===== src/rtl/exponent_job_sequencer.sv =====
// ============================================================================
// Module      : exponent_job_sequencer
// Description : AXI4-Lite master that runs one P = X^A job on the exponent slave
// Revision    : 1.0 - initial release
// ============================================================================
`default_nettype none

module exponent_job_sequencer #(
   parameter logic [31:0] BASE_ADDR  = 32'h7c800000,
   parameter int unsigned POLL_LIMIT = 1024,
   parameter int unsigned POLL_GAP   = 4,
   parameter int unsigned RES_W      = 30
) (
   input  logic             M_AXI_ACLK,
   input  logic             M_AXI_ARESET,
   input  logic             job_valid,
   output logic             job_ready,
   input  logic [31:0]      job_x,
   input  logic [31:0]      job_a,
   output logic             res_valid,
   input  logic             res_ready,
   output logic [RES_W-1:0] res_data,
   output logic [1:0]       res_err,
   output logic             busy,
   output logic [31:0]      M_AXI_AWADDR,
   output logic             M_AXI_AWVALID,
   input  logic             M_AXI_AWREADY,
   output logic [31:0]      M_AXI_WDATA,
   output logic [3:0]       M_AXI_WSTRB,
   output logic             M_AXI_WVALID,
   input  logic             M_AXI_WREADY,
   input  logic             M_AXI_BVALID,
   output logic             M_AXI_BREADY,
   input  logic [1:0]       M_AXI_BRESP,
   output logic [31:0]      M_AXI_ARADDR,
   output logic             M_AXI_ARVALID,
   input  logic             M_AXI_ARREADY,
   input  logic             M_AXI_RVALID,
   output logic             M_AXI_RREADY,
   input  logic [31:0]      M_AXI_RDATA,
   input  logic [1:0]       M_AXI_RRESP
);

   localparam logic [31:0] c_addr_x     = BASE_ADDR;
   localparam logic [31:0] c_addr_a     = BASE_ADDR + 32'h04;
   localparam logic [31:0] c_addr_start = BASE_ADDR + 32'h08;
   localparam logic [31:0] c_addr_p     = BASE_ADDR + 32'h0C;
   localparam logic [31:0] c_addr_done  = BASE_ADDR + 32'h10;
   localparam logic [15:0] c_limit      = 16'(POLL_LIMIT);
   localparam logic [15:0] c_gap_last   = (POLL_GAP == 0) ? 16'd0 : 16'(POLL_GAP - 1);

   typedef enum logic [3:0] {
      IDLE, WR_X, WR_A, WR_START, POLL_AR, POLL_R, POLL_WAIT, RD_P_AR, RD_P_R, RESP
   } state_t;

   state_t           r_state, w_state;
   logic [31:0]      r_a, w_a;
   logic [15:0]      r_poll_cnt, w_poll_cnt;
   logic [15:0]      r_gap_cnt, w_gap_cnt;
   logic             w_job_ready, w_res_valid, w_awvalid, w_wvalid, w_bready;
   logic             w_arvalid, w_rready;
   logic [RES_W-1:0] w_res_data;
   logic [1:0]       w_res_err;
   logic [31:0]      w_awaddr, w_wdata, w_araddr;

   // Bits of RDATA above RES_W carry nothing the sequencer needs.
   logic w_unused_rdata;
   assign w_unused_rdata = ^M_AXI_RDATA;

   assign M_AXI_WSTRB = 4'hF;

   always_comb begin
      w_state     = r_state;
      w_a         = r_a;
      w_poll_cnt  = r_poll_cnt;
      w_gap_cnt   = r_gap_cnt;
      w_job_ready = job_ready;
      w_res_valid = res_valid;
      w_res_data  = res_data;
      w_res_err   = res_err;
      w_awaddr    = M_AXI_AWADDR;
      w_awvalid   = M_AXI_AWVALID;
      w_wdata     = M_AXI_WDATA;
      w_wvalid    = M_AXI_WVALID;
      w_bready    = M_AXI_BREADY;
      w_araddr    = M_AXI_ARADDR;
      w_arvalid   = M_AXI_ARVALID;
      w_rready    = M_AXI_RREADY;

      case (r_state)
         IDLE: begin
            if (job_valid) begin
               w_a         = job_a;
               w_poll_cnt  = 16'd0;
               w_awaddr    = c_addr_x;
               w_wdata     = job_x;
               w_awvalid   = 1'b1;
               w_wvalid    = 1'b1;
               w_bready    = 1'b1;
               w_job_ready = 1'b0;
               w_res_err   = 2'b00;
               w_res_data  = '0;
               w_state     = WR_X;
            end
         end
         WR_X, WR_A, WR_START: begin
            if (M_AXI_AWVALID && M_AXI_AWREADY) w_awvalid = 1'b0;
            if (M_AXI_WVALID && M_AXI_WREADY)   w_wvalid  = 1'b0;
            // The response is only meaningful once both address and data are accepted.
            if (!M_AXI_AWVALID && !M_AXI_WVALID && M_AXI_BVALID) begin
               if (M_AXI_BRESP != 2'b00) begin
                  w_bready    = 1'b0;
                  w_res_err   = 2'b01;
                  w_res_data  = '0;
                  w_res_valid = 1'b1;
                  w_state     = RESP;
               end else if (r_state == WR_X) begin
                  w_awaddr  = c_addr_a;
                  w_wdata   = r_a;
                  w_awvalid = 1'b1;
                  w_wvalid  = 1'b1;
                  w_state   = WR_A;
               end else if (r_state == WR_A) begin
                  w_awaddr  = c_addr_start;
                  w_wdata   = 32'd1;
                  w_awvalid = 1'b1;
                  w_wvalid  = 1'b1;
                  w_state   = WR_START;
               end else begin
                  w_bready  = 1'b0;
                  w_araddr  = c_addr_done;
                  w_arvalid = 1'b1;
                  w_state   = POLL_AR;
               end
            end
         end
         POLL_AR, RD_P_AR: begin
            if (M_AXI_ARREADY) begin
               w_arvalid = 1'b0;
               w_rready  = 1'b1;
               w_state   = (r_state == POLL_AR) ? POLL_R : RD_P_R;
            end
         end
         POLL_R: begin
            if (M_AXI_RVALID) begin
               w_rready   = 1'b0;
               w_poll_cnt = r_poll_cnt + 16'd1;
               if (M_AXI_RRESP != 2'b00) begin
                  w_res_err   = 2'b01;
                  w_res_data  = '0;
                  w_res_valid = 1'b1;
                  w_state     = RESP;
               end else if (M_AXI_RDATA[0]) begin
                  w_araddr  = c_addr_p;
                  w_arvalid = 1'b1;
                  w_state   = RD_P_AR;
               end else if (w_poll_cnt == c_limit) begin
                  w_res_err   = 2'b10;
                  w_res_data  = '0;
                  w_res_valid = 1'b1;
                  w_state     = RESP;
               end else if (POLL_GAP == 0) begin
                  w_arvalid = 1'b1;
                  w_state   = POLL_AR;
               end else begin
                  w_gap_cnt = 16'd0;
                  w_state   = POLL_WAIT;
               end
            end
         end
         POLL_WAIT: begin
            if (r_gap_cnt == c_gap_last) begin
               w_arvalid = 1'b1;
               w_state   = POLL_AR;
            end else begin
               w_gap_cnt = r_gap_cnt + 16'd1;
            end
         end
         RD_P_R: begin
            if (M_AXI_RVALID) begin
               w_rready    = 1'b0;
               w_res_valid = 1'b1;
               w_state     = RESP;
               if (M_AXI_RRESP != 2'b00) begin
                  w_res_err  = 2'b01;
                  w_res_data = '0;
               end else begin
                  w_res_err  = 2'b00;
                  w_res_data = M_AXI_RDATA[RES_W-1:0];
               end
            end
         end
         RESP: begin
            if (res_ready) begin
               w_res_valid = 1'b0;
               w_job_ready = 1'b1;
               w_state     = IDLE;
            end
         end
         default: w_state = IDLE;
      endcase
   end

   always_ff @(posedge M_AXI_ACLK or posedge M_AXI_ARESET) begin
      if (M_AXI_ARESET) begin
         r_state       <= IDLE;
         r_a           <= 32'd0;
         r_poll_cnt    <= 16'd0;
         r_gap_cnt     <= 16'd0;
         job_ready     <= 1'b1;
         res_valid     <= 1'b0;
         res_data      <= '0;
         res_err       <= 2'b00;
         busy          <= 1'b0;
         M_AXI_AWADDR  <= 32'd0;
         M_AXI_AWVALID <= 1'b0;
         M_AXI_WDATA   <= 32'd0;
         M_AXI_WVALID  <= 1'b0;
         M_AXI_BREADY  <= 1'b0;
         M_AXI_ARADDR  <= 32'd0;
         M_AXI_ARVALID <= 1'b0;
         M_AXI_RREADY  <= 1'b0;
      end else begin
         r_state       <= w_state;
         r_a           <= w_a;
         r_poll_cnt    <= w_poll_cnt;
         r_gap_cnt     <= w_gap_cnt;
         job_ready     <= w_job_ready;
         res_valid     <= w_res_valid;
         res_data      <= w_res_data;
         res_err       <= w_res_err;
         busy          <= (w_state != IDLE);
         M_AXI_AWADDR  <= w_awaddr;
         M_AXI_AWVALID <= w_awvalid;
         M_AXI_WDATA   <= w_wdata;
         M_AXI_WVALID  <= w_wvalid;
         M_AXI_BREADY  <= w_bready;
         M_AXI_ARADDR  <= w_araddr;
         M_AXI_ARVALID <= w_arvalid;
         M_AXI_RREADY  <= w_rready;
      end
   end

endmodule

`default_nettype wire

===== config.mk =====
export PLATFORM = ihp-sg13g2
export DESIGN_NAME = exponent_job_sequencer
export DESIGN_NICKNAME = d
export VERILOG_FILES = /design/src/rtl/exponent_job_sequencer.sv
export SDC_FILE = /design/constraint.sdc
export NUM_CORES = 1
export LEC_CHECK = 0
export BUFFER_PORTS_ARGS = -buffer_cell sg13g2_buf_2
export CORE_ASPECT_RATIO = 1.4
export CORE_MARGIN = 22
export CORE_UTILIZATION = 48
export DETAILED_ROUTE_END_ITERATION = 8
export PLACE_DENSITY = 0.79
export SYNTH_ARGS = -nofsm -noshare
export SYNTH_HDL_FRONTEND = slang
export SYNTH_SLANG_ARGS = --single-unit

===== constraint.sdc =====
create_clock -name M_AXI_ACLK -period 3.4 [get_ports M_AXI_ACLK]
set_input_delay 0.51 -clock M_AXI_ACLK [delete_from_list [all_inputs] [get_ports M_AXI_ACLK]]
set_output_delay 0.51 -clock M_AXI_ACLK [all_outputs]
set_load 0.005 [all_outputs]

-- Word level (Yosys, flattened, before mapping)
Index checks and enable logic that the tools add are counted.
- register bits after elaboration: 204
- input bits: 109
- equality and inequality tests: 33
- muxes and demuxes: 107
- reductions and logical operators: 34
- $add $sub $neg: 2
- operator list (cell ; number):
    2-to-1 mux 32 bit ; 17
    2-to-1 mux 30 bit ; 9
    one-hot mux 32 bit (2 select lines) ; 3
    one-hot mux 30 bit (4 select lines) ; 1
    2-to-1 mux 16 bit ; 7
    one-hot mux 16 bit (2 select lines) ; 2
    2-to-1 mux 4 bit ; 12
    2-to-1 mux 1 bit ; 37
    adder 16 x 1 -> 16 bit (second input constant) ; 2
    != test 2 bit (second input constant) ; 16
    one-hot mux 4 bit (7 select lines) ; 1
    AND reduction 8 bit ; 3
    == test 16 x 11 -> 1 bit (second input constant) ; 1
    == test 16 x 2 -> 1 bit (second input constant) ; 1
    == test 4 x 3 -> 1 bit (second input constant) ; 4
    2-to-1 mux 2 bit ; 8
    nonzero test 2 bit ; 8
    nonzero test 4 bit ; 4
    != test 3 bit (second input constant) ; 5
    one-hot mux 1 bit (2 select lines) ; 5
    AND reduction 10 bit ; 1
    AND reduction 5 bit ; 2
    AND reduction 3 bit ; 3
    == test 4 x 2 -> 1 bit (second input constant) ; 2
    other kinds (13) ; 22

-- Depth between registers and ports, before layout
Gate-level depths: netlist of the first run.
- word-level depth: 8
- gate-level depth with buffers: 9

-- Worst setup path after synthesis of the first run
Ideal clock, no wire load.
- kind: input to register
- start: input port M_AXI_RVALID
- end: register res_err[0]
- cell stages on the path: 7
- setup slack: 1925 ps
- required time: 3278 ps
- arrival: 1353 ps
- cells stage by stage: buf_2 nand2b_1 nor3_1 nor3_1 nor3_2 buf_8 mux2_1
- cells in the longest elaborated chain, start to end: 2
- RTL lines (what ; line ; source):
    from (decl) ; 38 ; input logic M_AXI_RVALID,
    != test 2 bit (no line) ; -- ;
    AND reduction 8 bit (no line) * ; -- ;
    to (signal assigned) ; 231 ; res_err <= w_res_err;
    to (decl) ; 23 ; output logic [1:0] res_err,
Mark *: on every way between the ends. The rest lies on a longest branch, timed or not.
A chain may end at the register's enable or synchronous reset.

-- Final worst setup path of the first run
- start: register r_state[3]
- end: register M_AXI_WDATA[24]
- cells in the longest elaborated chain, start to end: 5
- RTL lines (what ; line ; source):
    from (decl) ; 56 ; state_t r_state, w_state;
    from (signal assigned) ; 224 ; r_state <= w_state;
    == test 4 x 1 -> 1 bit ; 90, 117 ;
    2-to-1 mux 32 bit ; 117 ; end else if (r_state == WR_X) begin
    2-to-1 mux 32 bit ; 111 ; if (M_AXI_BRESP != 2'b00) begin
    2-to-1 mux 32 bit ; 110 ; if (!M_AXI_AWVALID && !M_AXI_WVALID && M_AXI_BVALID) begin
    one-hot mux 32 bit (2 select lines) ; 90 ; case (r_state)
    to (signal assigned) ; 235 ; M_AXI_WDATA <= w_wdata;
    to (decl) ; 28 ; output logic [31:0] M_AXI_WDATA,
Parallel ways exist; a longest one is shown, timed or not. The select of a mux whose other input is x is not followed.

==> results of run 1 <==
-- per-stage QoR --
| stage | setup slack (ps) | power (mW) | util [%] | hold slack [ps] |
|---|---|---|---|---|
| global route | 1413 | 7.194 | 60.20 | 284.0 |
| finish | 1552 | 6.910 | 60.20 | 295.4 |
| floorplan | 192.8 | 4.355 | - | 270.2 |
| global placement | 1285 | 4.798 | 54.54 | 283.1 |
| CTS | 1565 | 6.907 | 60.20 | 284.6 |
| detailed placement | 1256 | 4.846 | 54.54 | 288.2 |
-- per-layer routing --
metal / global-route usage (%) / vias to the layer above / part of all wire [%]
Metal5: 0 / - / 0
Metal4: 0.3385 / 0 / 5.8
Metal3: 13.75 / 311 / 42
Metal2: 25.92 / 3280 / 52
Metal1: - / 3388 / -
-- worst max-delay path, cell delays in order, from the launching register on --
cell	delay, ps
dfrbpq_1	240
or2_1	220
nor3_1	510
buf_2	260
buf_2	150
buf_1	150
a22oi_1	110
o21ai_1	70
-- cell usage in the layout (no fill, tap or decap), drive strengths merged, types with 28 or more instances in the layout --
cell type and instances:
a22oi 40, mux2 39, nand4 43, buf 321, inv 101, a21oi 28, o21ai 109, tielo 47
dfrbpq 146, nor2 32
-- path summary, 6_finish.rpt --
check,from,endpoint,slack (ps)
max,r_state[3],M_AXI_WDATA[24],1550
min,res_data[16],res_data[16],300
max reg2reg,r_state[3],M_AXI_WDATA[24],1550
min reg2reg,res_data[16],res_data[16],300
max in group asynchronous,M_AXI_ARESET,r_a[25],2050
min in group asynchronous,M_AXI_ARESET,M_AXI_WDATA[11],590
-- power by group through the flow --
stage	sequential (mW)	clock, mW	combinational (mW)
floorplan	3.25	0	1.10
global placement	3.28	0	1.52
detailed placement	3.30	0	1.55
CTS	3.30	2.03	1.58
global route	3.33	2.11	1.75
finish	3.30	2.02	1.59
-- layout make-up --
type / count / area, um2
clock buffer: 49 / 1504
clock inverter: 14 / 76.20
fill: 1371 / 11120
inverter: 87 / 473.6
multi-input combinational: 465 / 4901
sequential: 146 / 7152
tie: 51 / 370.1
timing repair buffer: 272 / 2335
-- cells by family after synthesis --
logic type	count (synthesis)
XOR/XNOR	2
flip-flops	146
AO/OA/AOI/OAI	205
other	2
AND/OR/NAND/NOR	219
multiplexers	39
buffers and inverters	213
-- registers in the layout (all words and copies together), names as in the netlist, 2 cells and up --
signal	cells
M_AXI_WDATA	32
M_AXI_AWADDR	3
r_state	4
res_data	30
r_poll_cnt	16
M_AXI_ARADDR	3
r_gap_cnt	16
r_a	32
res_err	2
==> metrics.md, run 1 <==
| Metric | Value |
|---|---|
| Switching portion of total power | `25.52%` |
| DRC | `0` |
| Clk pwr share | `29.3%` |
| First-pass GRT wire length | `49260 um` |
| Primary FF master, synth | `dfrbpq_1` |
| Final Hold Viols | `0` |
| Register area share after synthesis | `52.52%` |
| Routed length on Metal2 | `17500 um` |
| Grt total ovfl | `0` |
| CTS Buf Count | `49` |
| Violated checks | `fanout limit` |
| Vias | `6979` |
| 1st-pass router iterations | `5` |
| Peak supply drop | `9.161 mV` |
| Count leader, synth | `dfrbpq_1` |
| H-tree depth | `5` |
| Root buf cell | `buf_8` |
| Initial Util | `48.77%` |
| Vias/cell | `6.438` |
| Worst EP required | `3620 ps` |
| Post-synthesis cell count | `826` |
| Non-filler instance count after layout | `1084` |
| Core footprint | `0.02793 mm2` |
| Antenna cells | `0` |
| Setup crit end kind | `flop` |
| CTS Buffer Depth | `3` |
| Vias in the first global route | `6800` |
| DP HPWL | `25510 um` |
| Largest net degree at the start of global routing | `17` |
| Simple logic cell fraction of the synthesized area | `15.52%` |
| Main combinational cell family by area after synthesis | `simple AND/OR/NAND/NOR gates` |
| Synthesized area per cell | `16.49 um2` |
| Routability cong. | `0.5627` |
| Layout Skew | `8.159 ps` |
| Power share of the combinational group | `23.0%` |
| Min Tclk post-route | `1848 ps` |
| Internal power | `5.146 mW` |
| Pins over their fanout limit | `1` |
| CP Class | `flop to flop` |
| Layout cell share with drive strength beyond 1 | `23.62%` |
| Worst setup SP type | `flop` |
| Gr usage total | `9.655%` |
| Post-synth top cells | `146 x dfrbpq_1, 109 x o21ai_1, 90 x buf_1` |
| Total Wirelength | `33470 um` |
| Synth area leaders | `dfrbpq_1 53%, o21ai_1 7.3%, mux2_1 5.2%` |
| PwrDens | `411.0 mW/mm2` |
| Slew HR | `76.25%` |
| Metal3 WL | `14010 um` |
| Max cap viols | `0` |
| Highest clock rate | `0.5411 GHz` |
| #FFs+latches synth | `146` |
| NetSw | `1.763 mW` |
| Placed insts | `1021` |
| RSZ-0062 raised after global routing | `false` |
| Area post-placement | `0.01523 mm2` |
| Type of the tightest min-delay check | `flop to flop` |
| Setup Viol. Count Final | `0` |
| Post_cts resized | `0` |
| Die ar. | `0.04534 mm2` |
| Xor/xnor cell area share of the yosys netlist | `0.2132%` |
| Initial antenna violation count | `0` |
| Clk Latency, worst-skew pair | `360 ps` |
| Postcts setup bufs | `0` |
| Post-CTS Hold Fix Bufs | `0` |
| Fin. max-slew vios | `0` |
| Status | `complete, but fails checks` |
| Die width | `186.4 um` |
| Cell depth of the worst flop-to-flop path | `7` |
| Static Leak | `822.0 nW` |
| CTS tree | `done` |
| Post-synthesis compound-gate area fraction | `15.05%` |
| Tapcell Cnt | `0` |
| Crit Path Max Fanout | `8` |
| Total negative setup slack | `0 ps` |
| Sink Count | `146` |
| DR iter-0 viols | `593` |
| Mux share of post-synthesis cell area | `5.196%` |
| P&R area growth vs syn | `23.45%` |
| Synth warnings | `1` |
| Port Buf Inserts | `195` |
| Area leader, netlist | `dfrbpq_1` |
| Part of the cycle the worst path needs | `54.35%` |
| Metal4 wire len | `1954 um` |
| Nets | `1181` |
| Routed Antenna Nets | `0` |
| Sequential share of power | `47.7%` |
| Placement Rows | `52` |
| Die Span Y | `243.3 um` |
| Routed WL per cell | `30.88 um` |
| Worst Tran Pin Value | `595.6 ps` |
| Synth cell types | `35` |
| Synth Cell Area | `0.01362 mm2` |
| I/O pins | `249` |
| Final non-filler cell area | `0.01681 mm2` |
| CP arrival | `2070 ps` |
| Register clock-pin slew on the reported worst setup and hold paths | `30 ps` |
| Hold path depth | `2` |
| Share of Yosys cell area claimed by the top area cell type | `52.52%` |
(Power assumes the default switching activity.)
==> inputs of run 2 (changes only) <==
- ABC_AREA: unset -> 1
- CORE_UTILIZATION: 48 -> 52
- PLACE_DENSITY: 0.79 -> 0.82
- clock period: 3.4 -> 1.95 ns (I/O delays scaled with it)
==> metrics.md, run 2 <==
| Metric | Value |
|---|---|
| Status | `complete, but fails checks (unchanged)` |
| Violated checks | `fanout limit (unchanged)` |
| Synth area leaders | `dfrbpq_1 55%, a21oi_1 6.5%, nand2_1 5.4% (was dfrbpq_1 53%, o21ai_1 7.3%, mux2_1 5.2%)` |
| DRC | `0 (unchanged)` |
| Share of Yosys cell area claimed by the top area cell type | `55.31% (was 52.52%)` |
| Total Wirelength | `30910 um (was 33470 um)` |
| Area leader, netlist | `dfrbpq_1 (unchanged)` |
| Vias | `6459 (was 6979)` |
| DP HPWL | `23630 um (was 25510 um)` |
| Antenna cells | `0 (unchanged)` |
| Die ar. | `0.04088 mm2 (was 0.04534 mm2)` |
| Part of the cycle the worst path needs | `99.59% (was 54.35%)` |
| CP Class | `flop to flop (unchanged)` |
| Layout cell share with drive strength beyond 1 | `30.20% (was 23.62%)` |
| Non-filler instance count after layout | `1106 (was 1084)` |
| Most frequent cells in the layout | `212 x buf_2, 144 x dfrbpq_1, 100 x inv_1 (was 199 x buf_2, 146 x dfrbpq_1, 109 x o21ai_1)` |
| 1st-pass router iterations | `4 (was 5)` |
| Worst setup SP type | `flop (unchanged)` |
| I/O pins | `249 (unchanged)` |
| Setup Viol. Count Final | `0 (unchanged)` |
| Min Tclk post-route | `1942 ps (was 1848 ps)` |
| Synthesized area per cell | `16.25 um2 (was 16.49 um2)` |
| Layout Skew | `6.231 ps (was 8.159 ps)` |
| Root buf cell | `buf_8 (unchanged)` |
| Crit Path Max Fanout | `5 (was 8)` |
| Peak supply drop | `9.659 mV (was 9.161 mV)` |
| Register clock-pin slew on the reported worst setup and hold paths | `30 ps (about the same)` |
| Type of the tightest min-delay check | `input port to flop (was flop to flop)` |
| Grt total ovfl | `0 (unchanged)` |
| PwrDens | `812.5 mW/mm2 (was 411.0 mW/mm2)` |
| Static Leak | `637.0 nW (was 822.0 nW)` |
| Routability cong. | `0.5553 (was 0.5627)` |
| #FFs+latches synth | `146 (unchanged)` |
| Initial antenna violation count | `0 (unchanged)` |
| First-pass GRT wire length | `45070 um (was 49260 um)` |
| CP max-delay cell | `nand4_1 (was nor3_1)` |
| Commonest non-fill, non-tap cell in the layout | `buf_2 (unchanged)` |
| Nets | `1203 (was 1181)` |
| Clk Latency, worst-skew pair | `360 ps (about the same)` |
| Worst Tran Pin Value | `354.3 ps (was 595.6 ps)` |
| Placed insts | `1029 (was 1021)` |
| Synth Cell Area | `0.01293 mm2 (was 0.01362 mm2)` |
| Tapcell Cnt | `0 (unchanged)` |
| CTS tree | `done (unchanged)` |
| DR iter-0 viols | `448 (was 593)` |
| Port Buf Inserts | `195 (unchanged)` |
| Layer with the highest usage | `Metal2 (unchanged)` |
| Post-synthesis cell count | `796 (was 826)` |
| Fin. max-slew vios | `0 (unchanged)` |
| Vias in the first global route | `6312 (was 6800)` |
| Post-CTS Hold Fix Bufs | `0 (unchanged)` |
| Final Hold Viols | `0 (unchanged)` |
| Highest clock rate | `0.5149 GHz (was 0.5411 GHz)` |
| H-tree depth | `5 (unchanged)` |
| Most common cell on crit path | `nand2_2 (was buf_2)` |
| Pins over their fanout limit | `1 (unchanged)` |
| Post-synth top cells | `146 x dfrbpq_1, 97 x nand2_1, 93 x a21oi_1 (was 146 x dfrbpq_1, 109 x o21ai_1, 90 x buf_1)` |
| Synth warnings | `1 (unchanged)` |
| GR Util Metal4 | `0.1628% (was 0.3385%)` |
| Critical Path Max Stage Delay | `230 ps (was 510 ps)` |
| Count leader, synth | `dfrbpq_1 (unchanged)` |
| Placement Rows | `49 (was 52)` |
| Global-route Metal3 utilization | `13.61% (was 13.75%)` |
| Registers with the most flip-flops | `M_AXI_WDATA (32), r_a (32), res_data (30) (unchanged)` |
| Largest net degree at the start of global routing | `17 (unchanged)` |
| Worst EP required | `2190 ps (was 3620 ps)` |
| CTS Buffer Depth | `3 (unchanged)` |
| Die Span Y | `230.6 um (was 243.3 um)` |
| Critical-path cell list | `nand2_2 -> nor3_2 -> nand4_1 -> nor3_2 -> nand4_1 -> a21oi_1 -> nand3_1 -> buf_2 -> nand3_1 -> nand2_2 -> nand2_2 -> buf_1 -> nand2_2 -> nand2_2 (was or2_1 -> nor3_1 -> buf_2 -> buf_2 -> buf_1 -> a22oi_1 -> o21ai_1)` |
| Max cap viols | `0 (unchanged)` |
| Gr usage total | `9.767% (was 9.655%)` |
| Routed WL per cell | `27.95 um (was 30.88 um)` |
| Vias/cell | `5.840 (was 6.438)` |
| Primary FF master, synth | `dfrbpq_1 (unchanged)` |
| Synth cell types | `32 (was 35)` |
| Sink Count | `146 (unchanged)` |
| P&R area growth vs syn | `29.62% (was 23.45%)` |
| Core footprint | `0.02463 mm2 (was 0.02793 mm2)` |
| Die width | `177.3 um (was 186.4 um)` |
| Register area share after synthesis | `55.31% (was 52.52%)` |
| Routed Antenna Nets | `0 (unchanged)` |
| Fin util | `68.07% (was 60.20%)` |
| CTS Buf Count | `49 (unchanged)` |
| Grt Metal2 use | `26.70% (was 25.92%)` |
| CP arrival | `2180 ps (was 2070 ps)` |
| Initial Util | `52.52% (was 48.77%)` |
| Slew HR | `85.87% (was 76.25%)` |
| Total negative setup slack | `0 ps (unchanged)` |
| Setup crit end kind | `flop (unchanged)` |
[run 2: cells by family (layout without fill, tap and decap cells)]
family          count (synthesis)  count (layout)  synth area share [%]
buf+inv                       185             446                 10.16
other cells                     2              51                0.1122
flops                         146             146                 55.31
simple gates                  256             256                 16.81
xor+xnor                        4               4                0.4490
compound gates                169             169                 12.39
mux                            34              34                 4.770
[run 2: path summary, 6_finish.rpt]
path                                 from      endpoint  slack (ps)  depth (start not counted)
min in group asynchronous    M_AXI_ARESET       r_a[25]         320                          3
hold reg to reg               res_data[2]   res_data[2]         290                          2
setup / recovery            r_poll_cnt[1]  r_gap_cnt[2]           8                         14
max in group asynchronous    M_AXI_ARESET       r_a[23]        1150                          5
setup reg to reg            r_poll_cnt[1]  r_gap_cnt[2]           8                         14
hold / removal             M_AXI_RDATA[2]   res_data[2]         110                          3
[run 2: report_power, final]
part | switching, mW | internal, mW | total (mW)
Combinational | 2.11 | 1.70 | 3.82
Sequential | 0.442 | 5.83 | 6.27
Clock | 1.08 | 2.45 | 3.53
[run 2: cell type report]
class / count / area (um2)
Fill cell: 1078 / 7864
Sequential cell: 146 / 7156
Multi-Input combinational cell: 463 / 4520
Timing Repair Buffer: 292 / 2629
Clock buffer: 49 / 1504
Inverter: 91 / 508.0
Tie cell: 51 / 370.1
Clock inverter: 14 / 76.20
[run 2: critical path: cells and delay by family (launching register included)]
| kind | cells | cell delay [ps] |
|---|---|---|
| simple gates | 11 | 1270 |
| flops | 1 | 200 |
| compound gates | 1 | 110 |
| buf+inv | 2 | 240 |
[run 2: repair_timing]
action / CTS / global route
setup endpoints to repair: 1 / 54
resized for setup: 0 / 32
setup buffers: 1 / 14
pin swaps: 1 / 8
[run 2: routing by layer]
metal / part of all wire, % / wire (um) / up-vias
Metal4: 4.2 / 1311 / 0
Metal2: 56 / 17240 / 3029
Metal1: - / - / 3241
Metal3: 40 / 12360 / 189
Metal5: 0 / 0 / -
[run 2: metrics by stage]
step / hold slack, ps / worst slack (ps) / cell area (um2) / total power [mW]
2_1_floorplan: 265.5 / 178.8 / 13290 / 8.462
3_3_place_gp: 274.0 / 103.4 / 14920 / 9.601
3_5_place_dp: 278.3 / 30.04 / 14920 / 9.758
4_1_cts: 91.62 / 40.75 / 16510 / 13.35
5_1_grt: 82.87 / -81.88 / 16760 / 14.26
6_report: 113.3 / 7.911 / 16760 / 13.62
==> inputs of run 3 (changes only) <==
- CORE_ASPECT_RATIO: 1.4 -> 0.8
- CORE_UTILIZATION: 52 -> 35
- PLACE_DENSITY: 0.82 -> unset
==> metrics.md, run 3 (synthesized netlist as in run 2, its figures left out) <==
| Metric | Value |
|---|---|
| Status | `complete, but fails checks (unchanged)` |
| Violated checks | `fanout limit (unchanged)` |
| P&R area growth vs syn | `29.11% (was 29.62%)` |
| CTS Buffer Depth | `3 (unchanged)` |
| Clk Latency, worst-skew pair | `370 ps (was 360 ps)` |
| Type of the tightest min-delay check | `input port to flop (unchanged)` |
| Final Hold Viols | `0 (unchanged)` |
| Placed insts | `1033 (was 1029)` |
| I/O pins | `249 (unchanged)` |
| Routed Antenna Nets | `0 (unchanged)` |
| Gr usage total | `6.963% (was 9.767%)` |
| Min Tclk post-route | `1836 ps (was 1942 ps)` |
| Vias in the first global route | `6390 (was 6312)` |
| Part of the cycle the worst path needs | `94.13% (was 99.59%)` |
| CTS tree | `done (unchanged)` |
| Core footprint | `0.03650 mm2 (was 0.02463 mm2)` |
| GR Util Metal4 | `0.02388% (was 0.1628%)` |
| Static Leak | `1346 nW (was 637.0 nW)` |
| Worst setup SP type | `flop (unchanged)` |
| Slew HR | `80.51% (was 85.87%)` |
| Fin util | `45.75% (was 68.07%)` |
| DR iter-0 viols | `200 (was 448)` |
| CP arrival | `2080 ps (was 2180 ps)` |
| Initial antenna violation count | `0 (unchanged)` |
| Register clock-pin slew on the reported worst setup and hold paths | `30 ps (about the same)` |
| Port Buf Inserts | `195 (unchanged)` |
| Layout cell share with drive strength beyond 1 | `28.09% (was 30.20%)` |
| CTS Buf Count | `49 (unchanged)` |
| Switching portion of total power | `25.98% (was 26.71%)` |
| Non-filler instance count after layout | `1107 (was 1106)` |
| Clk pwr share | `26.4% (was 25.9%)` |
| Commonest non-fill, non-tap cell in the layout | `buf_2 (unchanged)` |
| DRC | `0 (unchanged)` |
| Sink Count | `146 (unchanged)` |
| Antenna cells | `0 (unchanged)` |
| Sequential share of power | `46.9% (was 46.0%)` |
| Fin. max-slew vios | `0 (unchanged)` |
| Grt total ovfl | `0 (unchanged)` |
| Setup crit end kind | `flop (unchanged)` |
| Initial Util | `35.44% (was 52.52%)` |
| Internal power | `9.881 mW (was 9.982 mW)` |
| Total negative setup slack | `0 ps (unchanged)` |
| Pins over their fanout limit | `1 (unchanged)` |
| Routed WL per cell | `27.38 um (was 27.95 um)` |
| 1st-pass router iterations | `4 (unchanged)` |
| Crit Path Max Fanout | `8 (was 5)` |
| Setup Viol. Count Final | `0 (unchanged)` |
| Highest clock rate | `0.5448 GHz (was 0.5149 GHz)` |
| Die Span Y | `215.9 um (was 230.6 um)` |
| Most frequent cells in the layout | `204 x buf_2, 144 x dfrbpq_1, 101 x inv_1 (was 212 x buf_2, 144 x dfrbpq_1, 100 x inv_1)` |
| Total Wirelength | `30310 um (was 30910 um)` |
| Worst EP required | `2190 ps (about the same)` |
| DP HPWL | `23960 um (was 23630 um)` |
| Post-CTS Hold Fix Bufs | `0 (unchanged)` |
| Layer with the highest usage | `Metal2 (unchanged)` |
| Placement Rows | `45 (was 49)` |
| First-pass GRT wire length | `44350 um (was 45070 um)` |
| Tot Pwr | `13.35 mW (was 13.62 mW)` |
| RSZ-0062 raised after global routing | `true` |
| Nets | `1204 (was 1203)` |
| Tapcell Cnt | `0 (unchanged)` |
| Die ar. | `0.05591 mm2 (was 0.04088 mm2)` |
| Power share of the combinational group | `26.7% (was 28.0%)` |
| Layout Skew | `8.311 ps (was 6.231 ps)` |
| Largest net degree at the start of global routing | `17 (unchanged)` |
| Global-route Metal3 utilization | `11.45% (was 13.61%)` |
| PwrDens | `799.6 mW/mm2 (was 812.5 mW/mm2)` |
| NetSw | `3.469 mW (was 3.637 mW)` |
| Max cap viols | `0 (unchanged)` |
| CP Class | `flop to flop (unchanged)` |
| Registers with the most flip-flops | `M_AXI_WDATA (32), r_a (32), res_data (30) (unchanged)` |
| Vias | `6068 (was 6459)` |
| H-tree depth | `5 (unchanged)` |
| Grt Metal2 use | `16.98% (was 26.70%)` |
| Vias/cell | `5.481 (was 5.840)` |
| Routability cong. | `0.5165 (was 0.5553)` |
| Die width | `258.9 um (was 177.3 um)` |
| Root buf cell | `buf_8 (unchanged)` |
| Worst Tran Pin Value | `488.6 ps (was 354.3 ps)` |
| Fillers | `2185 (was 1078)` |
| Peak supply drop | `16.79 mV (was 9.659 mV)` |
## run 3: cell count changes in the layout (fill, tap and decap cells not counted), moves of 4 or more
cell / delta
buf_2: -8
buf_4: -4
a21oi_2: -9
buf_1: +11
a21oi_1: +9
## run 3: path summary, 6_finish.rpt
| check | from | end | slack [ps] | cells past startpoint |
|---|---|---|---|---|
| setup reg to reg | r_poll_cnt[1] | r_gap_cnt[11] | 110 | 16 |
| max in group asynchronous | M_AXI_ARESET | M_AXI_WDATA[7] | 1190 | 4 |
| setup / recovery | r_poll_cnt[1] | r_gap_cnt[11] | 110 | 16 |
| min in group asynchronous | M_AXI_ARESET | r_state[1] | 190 | 2 |
| hold / removal | M_AXI_RDATA[9] | res_data[9] | 100 | 3 |
| hold reg to reg | res_data[14] | res_data[14] | 280 | 2 |
## run 3: worst max-delay path, cell delays in order (launching register included)
cell	delay (ps)
dfrbpq_2	200
nand2_2	60
nor3_2	110
nand4_1	190
nor3_2	180
nand4_1	160
buf_1	110
nand2b_1	50
nand2_2	50
nand3_1	80
buf_1	90
nand3_1	80
nand2_2	60
nand2_2	90
buf_8	110
nand2_1	30
nand2_1	40
## run 3: per-stage QoR
| stage | hold slack (ps) | cell area (um2) | setup WS (ps) |
|---|---|---|---|
| after detailed placement | 277.7 | 15020 | 42.64 |
| final | 101.1 | 16700 | 114.5 |
| after global placement | 275.0 | 15020 | 110.0 |
| after global routing | 76.98 | 16700 | -12.14 |
| after floorplan | 265.5 | 13290 | 178.8 |
| after CTS | 77.69 | 16600 | 68.33 |
## run 3: cell type report
class,instances,area [um2],share of cell area (%)
Inverter,91,506.2,3.032
Clock buffer,49,1504,9.008
Timing Repair Buffer,293,2625,15.72
Sequential cell,146,7156,42.86
Tie cell,51,370.1,2.217
Clock inverter,14,76.20,0.4564
Multi-Input combinational cell,463,4460,26.71
## run 3: repair_timing
| item | in CTS | in global routing |
|---|---|---|
| gates resized for setup | 0 | 6 |
| setup buffers | 0 | 11 |
| setup endpoints to repair | 0 | 48 |
## run 3: power by group through the flow
stage / registers, mW / logic, mW / clock network, mW
3_5_place_dp: 6.29 / 3.56 / 0
5_1_grt: 6.35 / 4.02 / 3.71
2_1_floorplan: 6.20 / 2.26 / 0
3_3_place_gp: 6.26 / 3.49 / 0
6_report: 6.26 / 3.56 / 3.53
4_1_cts: 6.27 / 3.59 / 3.56
## run 3: layer usage
metal   up-vias  wire length [um]
Metal1     3247                 -
Metal2     2757             16430
Metal3       64             13550
Metal4        0               340
Metal5        -                 0
